### config.mk
export PLATFORM = ihp-sg13g2
export DESIGN_NAME = nbit_cpu
export DESIGN_NICKNAME = d
export VERILOG_FILES = /design/src/rtl/nbit_cpu_pkg.sv /design/src/rtl/nbit_alu.sv /design/src/rtl/nbit_cpu.sv
export SDC_FILE = /design/constraint.sdc
export NUM_CORES = 1
export LEC_CHECK = 0
export BUFFER_PORTS_ARGS = -buffer_cell sg13g2_buf_2
export CORE_MARGIN = 30
export CORE_UTILIZATION = 36
export CTS_CLUSTER_DIAMETER = 150
export CTS_CLUSTER_SIZE = 4
export DETAILED_ROUTE_END_ITERATION = 16
export GPL_ROUTABILITY_DRIVEN = 1
export SETUP_SLACK_MARGIN = 0.3
export SYNTH_ARGS = -nofsm -noshare
export SYNTH_HDL_FRONTEND = slang
export SYNTH_SLANG_ARGS = --single-unit
### constraint.sdc
create_clock -name clock -period 1.1 [get_ports clock]
set_input_delay 0.165 -clock clock [delete_from_list [all_inputs] [get_ports clock]]
set_output_delay 0.165 -clock clock [all_outputs]
set_load 0.05 [all_outputs]
### src/rtl/nbit_cpu_pkg.sv
// nbit_cpu_pkg: shared opcode and FSM state types for the n-bit teaching CPU.
package nbit_cpu_pkg;

   localparam int OP_W = 3;

   typedef enum logic [OP_W-1:0] {
      OP_NOP = 3'b000,
      OP_LDI = 3'b001,
      OP_ADD = 3'b010,
      OP_SUB = 3'b011,
      OP_XOR = 3'b100,
      OP_JMP = 3'b101,
      OP_JZ  = 3'b110,
      OP_HLT = 3'b111
   } opcode_t;

   typedef enum logic [1:0] {
      FETCH = 2'd0,
      EXEC  = 2'd1,
      HALT  = 2'd2
   } state_t;

endpackage

### src/rtl/nbit_alu.sv
// nbit_alu: combinational execute unit. Produces the accumulator and carry
// values an instruction would write, plus whether a jump is taken. Carry is
// only changed by ADD and SUB; for SUB it holds the borrow.
module nbit_alu
   import nbit_cpu_pkg::*;
#(
   parameter int DATA_W = 4
) (
   input  opcode_t           op,
   input  logic [DATA_W-1:0] acc,
   input  logic [DATA_W-1:0] imm,
   input  logic              carry,
   output logic [DATA_W-1:0] acc_next,
   output logic              carry_next,
   output logic              jump_taken
);

   logic [DATA_W:0] sum;
   logic [DATA_W:0] diff;

   // One extra bit so the top bit is the carry out / borrow out.
   assign sum  = {1'b0, acc} + {1'b0, imm};
   assign diff = {1'b0, acc} - {1'b0, imm};

   // Opcode decode: default is "no architectural change".
   always_comb begin
      acc_next   = acc;
      carry_next = carry;
      jump_taken = 1'b0;
      case (op)
         OP_LDI: acc_next = imm;
         OP_ADD: {carry_next, acc_next} = sum;
         OP_SUB: {carry_next, acc_next} = diff;
         OP_XOR: acc_next = acc ^ imm;
         OP_JMP: jump_taken = 1'b1;
         OP_JZ:  jump_taken = (acc == '0);
         default: ;
      endcase
   end

endmodule

### src/rtl/nbit_cpu.sv
// nbit_cpu: DATA_W-bit accumulator CPU with a PC_W-bit program counter,
// fetching from a switch-driven program bus. Each instruction takes a FETCH
// advance and an EXEC advance; HLT parks the core in HALT until reset.
// The program bus port is named program_bus because "program" is a reserved
// word in SystemVerilog.
// Optional feature macro: NBIT_CPU_STEP_EN adds a push-button step input that
// runs exactly one instruction per debounced-free rising edge.
module nbit_cpu
   import nbit_cpu_pkg::*;
#(
   parameter int DATA_W = 4,
   parameter int PC_W   = 3
) (
   input  logic                                    clock,
   input  logic                                    reset,
   input  logic                                    tick,
   input  logic                                    run,
`ifdef NBIT_CPU_STEP_EN
   input  logic                                    step,
`endif
   input  logic [(2**PC_W)*(OP_W+DATA_W)-1:0]      program_bus,
   output logic [DATA_W-1:0]                       acc,
   output logic [PC_W-1:0]                         pc,
   output logic                                    carry,
   output logic                                    halted,
   output logic                                    fetch_led
);

   localparam int IW = OP_W + DATA_W;

   state_t            state;
   state_t            state_next;
   logic [IW-1:0]     ir;
   logic [IW-1:0]     fetch_word;
   opcode_t           op;
   logic [DATA_W-1:0] imm;
   logic [DATA_W-1:0] acc_next;
   logic              carry_next;
   logic              jump_taken;
   logic [PC_W-1:0]   target;
   logic              adv;

`ifdef NBIT_CPU_STEP_EN
   // step_sync[1:0] is the two-flop synchroniser, step_sync[2] the delayed
   // copy used for rising-edge detection.
   logic [2:0] step_sync;
   logic       step_edge;
   // step_hold: 3 = FETCH done, EXEC due next; 2..1 = cool-down covering the
   // synchroniser depth so presses made while the instruction was in flight
   // are discarded; 0 = idle, ready for a new press.
   logic [1:0] step_hold;

   assign step_edge = step_sync[1] & ~step_sync[2];

   // Synchronise the push-button and sequence the FETCH/EXEC pair of a step.
   always_ff @(posedge clock) begin
      if (reset) begin
         step_sync <= '0;
         step_hold <= '0;
      end else begin
         step_sync <= {step_sync[1:0], step};
         if (run) begin
            if (step_hold != 2'd0)
               step_hold <= step_hold - 2'd1;
            else if (step_edge)
               step_hold <= 2'd3;
         end
      end
   end

   assign adv = run & (tick | (step_edge & (step_hold == 2'd0)) | (step_hold == 2'd3));
`else
   assign adv = tick & run;
`endif

   assign fetch_word = program_bus[int'(pc)*IW +: IW];
   assign op         = opcode_t'(ir[IW-1 -: OP_W]);
   assign imm        = ir[DATA_W-1:0];
   assign target     = imm[PC_W-1:0];
   assign halted     = (state == HALT);
   assign fetch_led  = (state == FETCH);

   nbit_alu #(
      .DATA_W (DATA_W)
   ) u_alu (
      .op         (op),
      .acc        (acc),
      .imm        (imm),
      .carry      (carry),
      .acc_next   (acc_next),
      .carry_next (carry_next),
      .jump_taken (jump_taken)
   );

   // FSM state register; reset wins over any advance on the same edge.
   always_ff @(posedge clock) begin
      if (reset)
         state <= FETCH;
      else
         state <= state_next;
   end

   // Next-state logic: only an advance moves the FSM; HALT is absorbing.
   always_comb begin
      state_next = state;
      case (state)
         FETCH: if (adv) state_next = EXEC;
         EXEC:  if (adv) state_next = (op == OP_HLT) ? HALT : FETCH;
         HALT:  state_next = HALT;
         default: state_next = FETCH;
      endcase
   end

   // Architectural state: latch the instruction on FETCH, commit it on EXEC.
   always_ff @(posedge clock) begin
      if (reset) begin
         ir    <= '0;
         acc   <= '0;
         pc    <= '0;
         carry <= 1'b0;
      end else if (adv) begin
         case (state)
            FETCH: ir <= fetch_word;
            EXEC: begin
               acc   <= acc_next;
               carry <= carry_next;
               if (op != OP_HLT) begin
                  if (jump_taken)
                     pc <= target;
                  else
                     pc <= pc + 1'b1;
               end
            end
            default: ;
         endcase
      end
   end

endmodule

==> results of run 1 <==
critical path, stage by stage, from the launching register on:
cell and delay, ps:
dfrbpq_2 210, buf_1 80, buf_1 80, nor2b_1 40, a21o_2 150, buf_1 80
o21ai_1 90, a21oi_1 80, a221oi_1 150
routing by layer:
metal,part of all wire,vias to the layer above
Metal3,0.52,36
Metal4,0.031,0
Metal5,0,-
Metal1,-,1048
Metal2,0.45,858
how the worst min path moves through the flow:
| stage | start | to | slack [ps] | cells after the start |
|---|---|---|---|---|
| after floorplan | state[1]$_SDFFE_PP0P_ | state[0]$_SDFFE_PP0P_ | 300 | 1 |
| after global placement | pc[1]$_SDFFE_PP0P_ | pc[1]$_SDFFE_PP0P_ | 330 | 2 |
| after detailed placement | state[1]$_SDFFE_PP0P_ | state[0]$_SDFFE_PP0P_ | 350 | 1 |
| after CTS | reset | acc[1]$_SDFFE_PP0P_ | 150 | 2 |
| after global routing | reset | acc[1]$_SDFFE_PP0P_ | 160 | 2 |
| final | reset | acc[3]$_SDFFE_PP0P_ | 160 | 2 |
registers in the layout, indices dropped and copies added (netlist names):
register and flops:
ir 7, carry 1, state 2, pc 3, acc 4
cells by family after synthesis:
kind of cell	Yosys count	synth area share
simple gates	97	0.278
compound gates	47	0.159
buf+inv	21	0.0626
flops	17	0.274
mux	15	0.181
xor+xnor	9	0.0429
other cells	1	0.00239
per-stage QoR:
step           power (mW)  TNS (ps)
2_1_floorplan        1.10    -0.523
3_3_place_gp         1.23         0
3_5_place_dp         1.23         0
4_1_cts              1.62         0
5_1_grt              1.70      -444
6_report             1.62     -5.93
cells in the mapped netlist (3+ instances only):
master / instances
a21oi_1: 11
nor2_1: 19
nand2_1: 25
nand2b_1: 14
a221oi_1: 5
nand3_1: 10
o21ai_1: 24
buf_4: 4
nor2b_1: 6
mux4_1: 14
xnor2_1: 5
inv_1: 6
buf_1: 7
a21oi_2: 3
xor2_1: 4
dfrbpq_1: 17
nor3_1: 7
repair_timing:
item                                    4_1_cts  5_1_grt
pin swaps                                    25       11
endpoints found under the setup margin       23       23
setup buffers                                30        4
gates resized for setup                      49       15
layout make-up:
class | count | area (sq um)
Clock buffer | 5 | 72.6
Timing Repair Buffer | 138 | 1520
Clock inverter | 3 | 16.3
Inverter | 7 | 43.5
Multi-Input combinational cell | 168 | 2080
Sequential cell | 17 | 858
Tie cell | 17 | 123
Fill cell | 459 | 3610
power breakdown:
group / total, mW / switching [mW] / internal (mW)
Sequential: 0.896 / 0.0221 / 0.874
Clock: 0.329 / 0.153 / 0.175
Combinational: 0.395 / 0.179 / 0.216
Total: 1.62 / 0.355 / 1.26
==> flow_metrics.env, run 1 <==
export IMPL_hold_viol=0
export IMPL_tightestPinTransition_ps=193
export IMPL_relSlewSlack=0.923
export IMPL_gp_congestion=0.619
export IMPL_die_h_microns=152
export IMPL_setup_worst_path_start_class="flop"
export IMPL_placed_cell_area_sq_mm=0.00396
export IMPL_start_util=0.366
export IMPL_status="finished, violations left"
export IMPL_synth_area_sq_mm=0.00304
export IMPL_syn_inst=207
export IMPL_ys_seq_area_frac=0.274
export IMPL_fin_cells=355
export IMPL_rr_startpoint="acc[1]$_SDFFE_PP0P_"
export IMPL_grt_first_pass_wirelength_microns=13400
export IMPL_crit_fanout=5
export IMPL_dieArea_sq_mm=0.0231
export IMPL_vias_per_cell=5.47
export IMPL_rsz0062_at_grt="yes"
export IMPL_final_core_util=0.566
export IMPL_fanout_violations=0
export IMPL_dp_cells=313
export IMPL_areaGrowthSynthToFinish_pct=54.8
export IMPL_holdBufCountCts=0
export IMPL_p_leak_nw=264
export IMPL_post_place_ws_ps=16.0
export IMPL_ys_flop_type="dfrbpq_1"
export IMPL_routed_wl_microns=8920
export IMPL_tapCellCount=0
export IMPL_p_per_area_mw_per_mm2=344
export IMPL_clock_sinks=17
export IMPL_use_metal4=0.00116
export IMPL_drive_gt1_frac=0.392
export IMPL_avgRoutedWirePerCell_microns=25.1
export IMPL_clockRootBuffer="buf_4"
export IMPL_placementRows=24
export IMPL_period_needed_ps=1110
export IMPL_dr_pass1_iters=4
export IMPL_reg2reg_slack_ps=-6
export IMPL_path_class="flop to flop"
export IMPL_portBuffers=69
export IMPL_violations="negative setup slack"
export IMPL_core_sq_mm=0.00832
export IMPL_endpoint="acc[2]$_SDFFE_PP0P_"
export IMPL_setup_ws_ps=-5.93
export IMPL_finalCritPeriodShare=1.01
export IMPL_clock_path_buffers=2
export IMPL_route_metal4_wl_microns=279
export IMPL_hpwl_microns=7140
export IMPL_final_nets=414
export IMPL_hp_class="input port to flop"
export IMPL_h_tree_depth=2
export IMPL_setup_violations_final=1
export IMPL_avgSynthCellArea_sq_um=14.7
export IMPL_grt_remaining_overflow=0
export IMPL_vdd_drop_max_mv=3.10
export IMPL_tritoncts="done"
export IMPL_cts_made_buffers=5
export IMPL_synth_cell_types=37
export IMPL_final_cell_mix="buf_2, buf_1, o21ai_1, nand2_1, buf_8"
export IMPL_worstPathArrival_ps=1150
export IMPL_critPathLaunch="acc[1]$_SDFFE_PP0P_"
export IMPL_synthTopCellsByArea="dfrbpq_1, mux4_1, o21ai_1, nand2_1, nor2_1"
export IMPL_postRouteAntennaNets=0
export IMPL_r2r_end="acc[2]$_SDFFE_PP0P_"
export IMPL_drv_slew=0
export IMPL_design_area_sq_mm=0.00471
export IMPL_drt_iter0_markers=104
export IMPL_mostFrequentLayoutCell="buf_2"
export IMPL_grt_util_all_layers=0.0510
export IMPL_grt_max_degree=9
export IMPL_wl_metal3_microns=4620
export IMPL_drc=0
export IMPL_ys_ff_latch=17
export IMPL_busiest_layer="Metal2"
export IMPL_dr_total_vias=1942
export IMPL_antenna_cells=0
export IMPL_die_x_microns=152
export IMPL_required_ps=1140
export IMPL_grtUsagemetal2=0.105
export IMPL_antenna_found_initial=0
export IMPL_max_freq_mhz=904
export IMPL_num_io_pins=70
export IMPL_fin_skew_ps=3.55
export IMPL_yosysTopAreaCell="dfrbpq_1"
export IMPL_fin_hold_ws_ps=160
export IMPL_grt_pass1_vias=2114
export IMPL_cap_violations=0
export IMPL_path_clk_slew_ps=40
export IMPL_metal2Wirelength_microns=4010
export IMPL_end_kind="flop"
export IMPL_synth_warning_count=1
export IMPL_synth_top_area_share=0.274
export IMPL_use_metal3=0.0982
export IMPL_worstRegToRegCells=8
export IMPL_clk_latency_ps=190
(Power assumes the default switching activity.)
==> inputs of run 2 (changes only) <==
--- a/config.mk
+++ b/config.mk
@@ -12,6 +12,7 @@
 export CTS_CLUSTER_SIZE = 4
 export DETAILED_ROUTE_END_ITERATION = 16
 export GPL_ROUTABILITY_DRIVEN = 1
+export REMOVE_ABC_BUFFERS = 1
 export SETUP_SLACK_MARGIN = 0.3
 export SYNTH_ARGS = -nofsm -noshare
 export SYNTH_HDL_FRONTEND = slang
==> run 2 against run 1 <==
The run now ends clean. Cell area shrank 3.7%. Hold slack gained 2.8 ps. Clock power grew 4%. Clock skew grew 0.95 ps. Wire length shrank 3.9%. Count of clock-buffer cells in the layout is the same. Die area is the same. First-iteration DRC count shrank 35%. Critical path depth shrank 1. Combinational power shrank 3%. Worst setup slack gained 49 ps.
==> flow_metrics.env, run 2 (synthesis results as in run 1) <==
export IMPL_status="complete, no violations"
export IMPL_final_nets=400
export IMPL_tapCellCount=0
export IMPL_clock_path_buffers=2
export IMPL_clock_sinks=17
export IMPL_start_util=0.366
export IMPL_largest_reg_flops=7
export IMPL_p_per_area_mw_per_mm2=357
export IMPL_die_h_microns=152
export IMPL_finalSetupTns_ps=0
export IMPL_dieArea_sq_mm=0.0231
export IMPL_drt_iter0_markers=68
export IMPL_fin_hold_ws_ps=163
export IMPL_setup_ws_ps=43.3
export IMPL_setup_violations_final=0
export IMPL_fin_skew_ps=4.50
export IMPL_core_sq_mm=0.00832
export IMPL_holdPathStages=2
export IMPL_design_area_sq_mm=0.00454
export IMPL_grt_max_degree=9
export IMPL_h_tree_depth=2
export IMPL_placementRows=24
export IMPL_period_needed_ps=1060
export IMPL_reg2reg_slack_ps=40
export IMPL_dr_pass1_iters=4
export IMPL_worstPathArrival_ps=1130
export IMPL_vias_per_cell=5.48
export IMPL_finalPower_mw=1.62
export IMPL_portBuffers=69
export IMPL_clk_latency_ps=190
export IMPL_antenna_found_initial=0
export IMPL_path_class="flop to flop"
export IMPL_grt_pass1_vias=1955
export IMPL_clockRootBuffer="buf_4"
export IMPL_hold_viol=0
export IMPL_cap_violations=0
export IMPL_post_place_ws_ps=5.63
export IMPL_mostFrequentLayoutCell="buf_2"
export IMPL_die_x_microns=152
export IMPL_min_to="state[1]$_SDFFE_PP0P_"
export IMPL_dr_total_vias=1868
export IMPL_postRouteAntennaNets=0
export IMPL_tightestPinTransition_ps=179
export IMPL_fanout_violations=0
export IMPL_path_clk_slew_ps=40
export IMPL_hp_class="input port to flop"
export IMPL_final_cell_mix="buf_2, buf_1, o21ai_1, nand2_1, nor2_1"
export IMPL_tritoncts="done"
export IMPL_avgRoutedWirePerCell_microns=25.1
export IMPL_antenna_cells=0
export IMPL_crit_fanout=4
export IMPL_grt_first_pass_wirelength_microns=13000
export IMPL_gp_congestion=0.603
export IMPL_p_leak_nw=265
export IMPL_hpwl_microns=6970
export IMPL_nFillCells=494
export IMPL_finalCritPeriodShare=0.961
export IMPL_drc=0
export IMPL_holdCritStartpoint="reset"
export IMPL_num_io_pins=70
export IMPL_grt_remaining_overflow=0
export IMPL_end_kind="flop"
export IMPL_rr_startpoint="acc[0]$_SDFFE_PP0P_"
export IMPL_rsz0062_at_grt="yes"
export IMPL_drv_slew=0
export IMPL_cts_made_buffers=5
export IMPL_required_ps=1170
export IMPL_setup_worst_path_start_class="flop"
export IMPL_drive_gt1_frac=0.381
export IMPL_r2r_end="pc[1]$_SDFFE_PP0P_"
export IMPL_vdd_drop_max_mv=3.51
export IMPL_worstRegToRegCells=7
export IMPL_areaGrowthSynthToFinish_pct=49.1
export IMPL_routed_wl_microns=8570
export IMPL_regMostFlops="ir"
export IMPL_biggestRegsByFlops="ir (7), acc (4), pc (3)"
export IMPL_relSlewSlack=0.929
export IMPL_placed_cell_area_sq_mm=0.00395
export IMPL_max_freq_mhz=946
export IMPL_grt_util_all_layers=0.0495
-- run 2: per-stage QoR --
step | utilization | instances
after floorplan | - | 209
after global placement | 0.475 | 312
after detailed placement | 0.475 | 312
after CTS | 0.520 | 335
after global routing | 0.545 | 341
final | 0.545 | 341
-- run 2: how the worst max path moves through the flow --
stage / from / endpoint / slack (ps) / depth (start not counted)
2_1_floorplan: pc[2]$_SDFFE_PP0P_ / ir[3]$_SDFFE_PP0P_ / -220 / 5
3_3_place_gp: acc[1]$_SDFFE_PP0P_ / pc[1]$_SDFFE_PP0P_ / 30 / 7
3_5_place_dp: acc[1]$_SDFFE_PP0P_ / pc[1]$_SDFFE_PP0P_ / 6 / 7
4_1_cts: acc[0]$_SDFFE_PP0P_ / pc[1]$_SDFFE_PP0P_ / 60 / 7
5_1_grt: acc[0]$_SDFFE_PP0P_ / pc[1]$_SDFFE_PP0P_ / -70 / 7
6_report: acc[0]$_SDFFE_PP0P_ / pc[1]$_SDFFE_PP0P_ / 40 / 7
-- run 2: timing repair --
item	in CTS	in global routing
gates resized for setup	39	23
setup buffers	15	6
cloned	0	0
hold buffers	0	0
endpoints found under the setup margin	23	24
pin swaps	8	6
-- run 2: final cells by class --
cell class / instances / area (sq um) / share of cell area
Clock buffer: 5 / 72.6 / 0.0160
Multi-Input combinational cell: 168 / 2070 / 0.456
Sequential cell: 17 / 855 / 0.188
Timing Repair Buffer: 124 / 1360 / 0.300
Inverter: 7 / 41.7 / 0.00920
Clock inverter: 3 / 16.3 / 0.00360
Tie cell: 17 / 123 / 0.0272
-- run 2: critical path: stages, from the launching register on --
cell and delay, ps:
dfrbpq_2 200, nor4_2 170, nand3b_1 140, a21oi_2 130, buf_2 110, nor2_1 30, o21ai_1 90, a21oi_1 70
-- run 2: power breakdown --
group	switching [mW]	internal (mW)	total, mW
Combinational	0.174	0.210	0.384
Clock	0.165	0.175	0.341
Sequential	0.0238	0.872	0.896
-- run 2: per-layer routing --
| metal | wire (microns) | global-route usage | vias up |
|---|---|---|---|
| Metal5 | 0 | 0 | - |
| Metal4 | 260 | 0.000771 | 0 |
| Metal3 | 4220 | 0.0922 | 49 |
| Metal2 | 4090 | 0.106 | 803 |
| Metal1 | - | - | 1016 |
==> inputs of run 3 (changes only) <==
--- a/config.mk
+++ b/config.mk
@@ -6,12 +6,15 @@
 export NUM_CORES = 1
 export LEC_CHECK = 0
 export BUFFER_PORTS_ARGS = -buffer_cell sg13g2_buf_2
+export CELL_PAD_IN_SITES_DETAIL_PLACEMENT = 1
+export CELL_PAD_IN_SITES_GLOBAL_PLACEMENT = 2
 export CORE_MARGIN = 30
-export CORE_UTILIZATION = 36
+export CORE_UTILIZATION = 31
 export CTS_CLUSTER_DIAMETER = 150
 export CTS_CLUSTER_SIZE = 4
 export DETAILED_ROUTE_END_ITERATION = 16
 export GPL_ROUTABILITY_DRIVEN = 1
+export PLACE_DENSITY_LB_ADDON = 0.1
 export REMOVE_ABC_BUFFERS = 1
 export SETUP_SLACK_MARGIN = 0.3
 export SYNTH_ARGS = -nofsm -noshare
==> run 3 against run 2 <==
Fmax fell by 0.43%. Combinational power rose by 4%. Register-to-register slack barely moved. Critical path depth fell by 1. Non-clock buffer count rose by 16. Wire length rose by 13%. Critical endpoint unchanged. Die area rose by 9.6%. Highest routed layer unchanged. Cell area rose by 4.8%.
==> flow_metrics.env, run 3 (synthesis results as in run 1) <==
export IMPL_grt_max_degree=9
export IMPL_cp_top_family="simple AND/OR/NAND/NOR gates"
export IMPL_avgRoutedWirePerCell_microns=27.2
export IMPL_routed_wl_microns=9710
export IMPL_finalCritPeriodShare=0.965
export IMPL_final_nets=416
export IMPL_path_cells="nor4_2 > nand3b_1 > a21oi_2 > mux2_1 > nand2_1 > a21oi_1"
export IMPL_max_freq_mhz=942
export IMPL_postRouteAntennaNets=0
export IMPL_hold_viol=0
export IMPL_largest_reg_flops=7
export IMPL_drive_gt1_frac=0.356
export IMPL_clockRootBuffer="buf_4"
export IMPL_h_tree_depth=2
export IMPL_final_core_util=0.491
export IMPL_mostFrequentLayoutCell="buf_2"
export IMPL_worstPathArrival_ps=1130
export IMPL_cap_violations=0
export IMPL_hp_class="input port to flop"
export IMPL_drt_iter0_markers=80
export IMPL_design_area_sq_mm=0.00475
export IMPL_grt_first_pass_wirelength_microns=13700
export IMPL_status="complete, no violations"
export IMPL_drv_slew=0
export IMPL_crit_slowest_cell="dfrbpq_2"
export IMPL_path_class="flop to flop"
export IMPL_areaGrowthSynthToFinish_pct=56.2
export IMPL_dr_total_vias=1902
export IMPL_crit_fanout=5
export IMPL_wl_metal3_microns=4550
export IMPL_vias_per_cell=5.33
export IMPL_relSlewSlack=0.930
export IMPL_vdd_drop_max_mv=2.85
export IMPL_rsz0062_at_grt="yes"
export IMPL_placementRows=26
export IMPL_setup_worst_path_start_class="flop"
export IMPL_fin_skew_ps=4.38
export IMPL_p_per_area_mw_per_mm2=345
export IMPL_routed_top_layer="Metal4"
export IMPL_antenna_cells=0
export IMPL_dr_pass1_iters=4
export IMPL_tapCellCount=0
export IMPL_p_leak_nw=306
export IMPL_core_sq_mm=0.00967
export IMPL_tightestPinTransition_ps=175
export IMPL_path_clk_slew_ps=40
export IMPL_metal2Wirelength_microns=5120
export IMPL_biggestRegsByFlops="ir (7), acc (4), pc (3)"
export IMPL_route_metal4_wl_microns=35
export IMPL_drc=0
export IMPL_dieArea_sq_mm=0.0253
export IMPL_antenna_found_initial=0
export IMPL_gp_congestion=0.585
export IMPL_portBuffers=69
export IMPL_required_ps=1170
export IMPL_grt_util_all_layers=0.0482
export IMPL_clock_sinks=17
export IMPL_regMostFlops="ir"
export IMPL_crit_buf_inv=0
export IMPL_clk_latency_ps=190
export IMPL_grt_pass1_vias=1981
export IMPL_setup_violations_final=0
export IMPL_cts_made_buffers=5
export IMPL_start_util=0.315
export IMPL_end_kind="flop"
export IMPL_hpwl_microns=7820
export IMPL_cpPeakStageDelay_ps=200
export IMPL_die_h_microns=159
export IMPL_num_io_pins=70
export IMPL_clock_path_buffers=2
export IMPL_fanout_violations=0
export IMPL_final_cell_mix="buf_2, buf_1, o21ai_1, nand2_1"
export IMPL_die_x_microns=159
export IMPL_grt_remaining_overflow=0
export IMPL_period_needed_ps=1060
export IMPL_tritoncts="done"
export IMPL_placed_cell_area_sq_mm=0.00404
-- run 3: cell count changes in the layout (fill, tap and decap cells not counted), moves of 3 or more --
| cell | change |
|---|---|
| buf_4 | -3 |
| buf_1 | +17 |
| a21oi_2 | -3 |
| buf_16 | +3 |
| buf_2 | -3 |
| a21oi_1 | +3 |
-- run 3: stage by stage --
| step | power (mW) | instances | hold slack (ps) | setup TNS (ps) | setup slack [ps] |
|---|---|---|---|---|---|
| 6_report | 1.64 | 357 | 124 | 0 | 38.8 |
| 5_1_grt | 1.71 | 357 | 131 | -195 | -53.4 |
| 4_1_cts | 1.62 | 339 | 124 | 0 | 22.4 |
| 3_5_place_dp | 1.25 | 324 | 326 | -38.1 | -17.0 |
| 3_3_place_gp | 1.24 | 324 | 319 | 0 | 2.46 |
| 2_1_floorplan | 1.08 | 209 | 218 | -1710 | -222 |
-- run 3: repair_timing --
| action | in CTS | in global routing |
|---|---|---|
| gates resized for setup | 40 | 27 |
| pin swaps | 18 | 7 |
| endpoints found under the setup margin | 25 | 25 |
| setup buffers | 7 | 18 |
| hold buffers | 0 | 0 |
| hold endpoints to repair | 0 | 0 |
-- run 3: routing by layer --
metal / up-vias / global-route usage
Metal5: - / 0
Metal4: 0 / 0
Metal3: 8 / 0.0845
Metal2: 842 / 0.111
Metal1: 1052 / -
-- run 3: final timing paths --
check,start,endpoint,slack (ps),cells past startpoint
min,reset,state[1]$_SDFFE_PP0P_,120,2
max,acc[2]$_SDFFE_PP0P_,pc[1]$_SDFFE_PP0P_,40,6
max reg2reg,acc[2]$_SDFFE_PP0P_,pc[1]$_SDFFE_PP0P_,40,6
min reg2reg,state[1]$_SDFFE_PP0P_,state[0]$_SDFFE_PP0P_,310,1
-- run 3: final cells by class --
cell class / count / area (sq um)
timing repair buffer: 140 / 1590
fill: 702 / 4920
multi-input combinational: 168 / 2050
clock inverter: 3 / 16.3
clock buffer: 5 / 72.6
inverter: 7 / 41.7
tie: 17 / 123
sequential: 17 / 855
-- run 3: power breakdown --
part | total [mW] | internal [mW] | switching [mW]
registers | 0.894 | 0.872 | 0.0222
logic | 0.399 | 0.221 | 0.178
clock network | 0.347 | 0.175 | 0.171
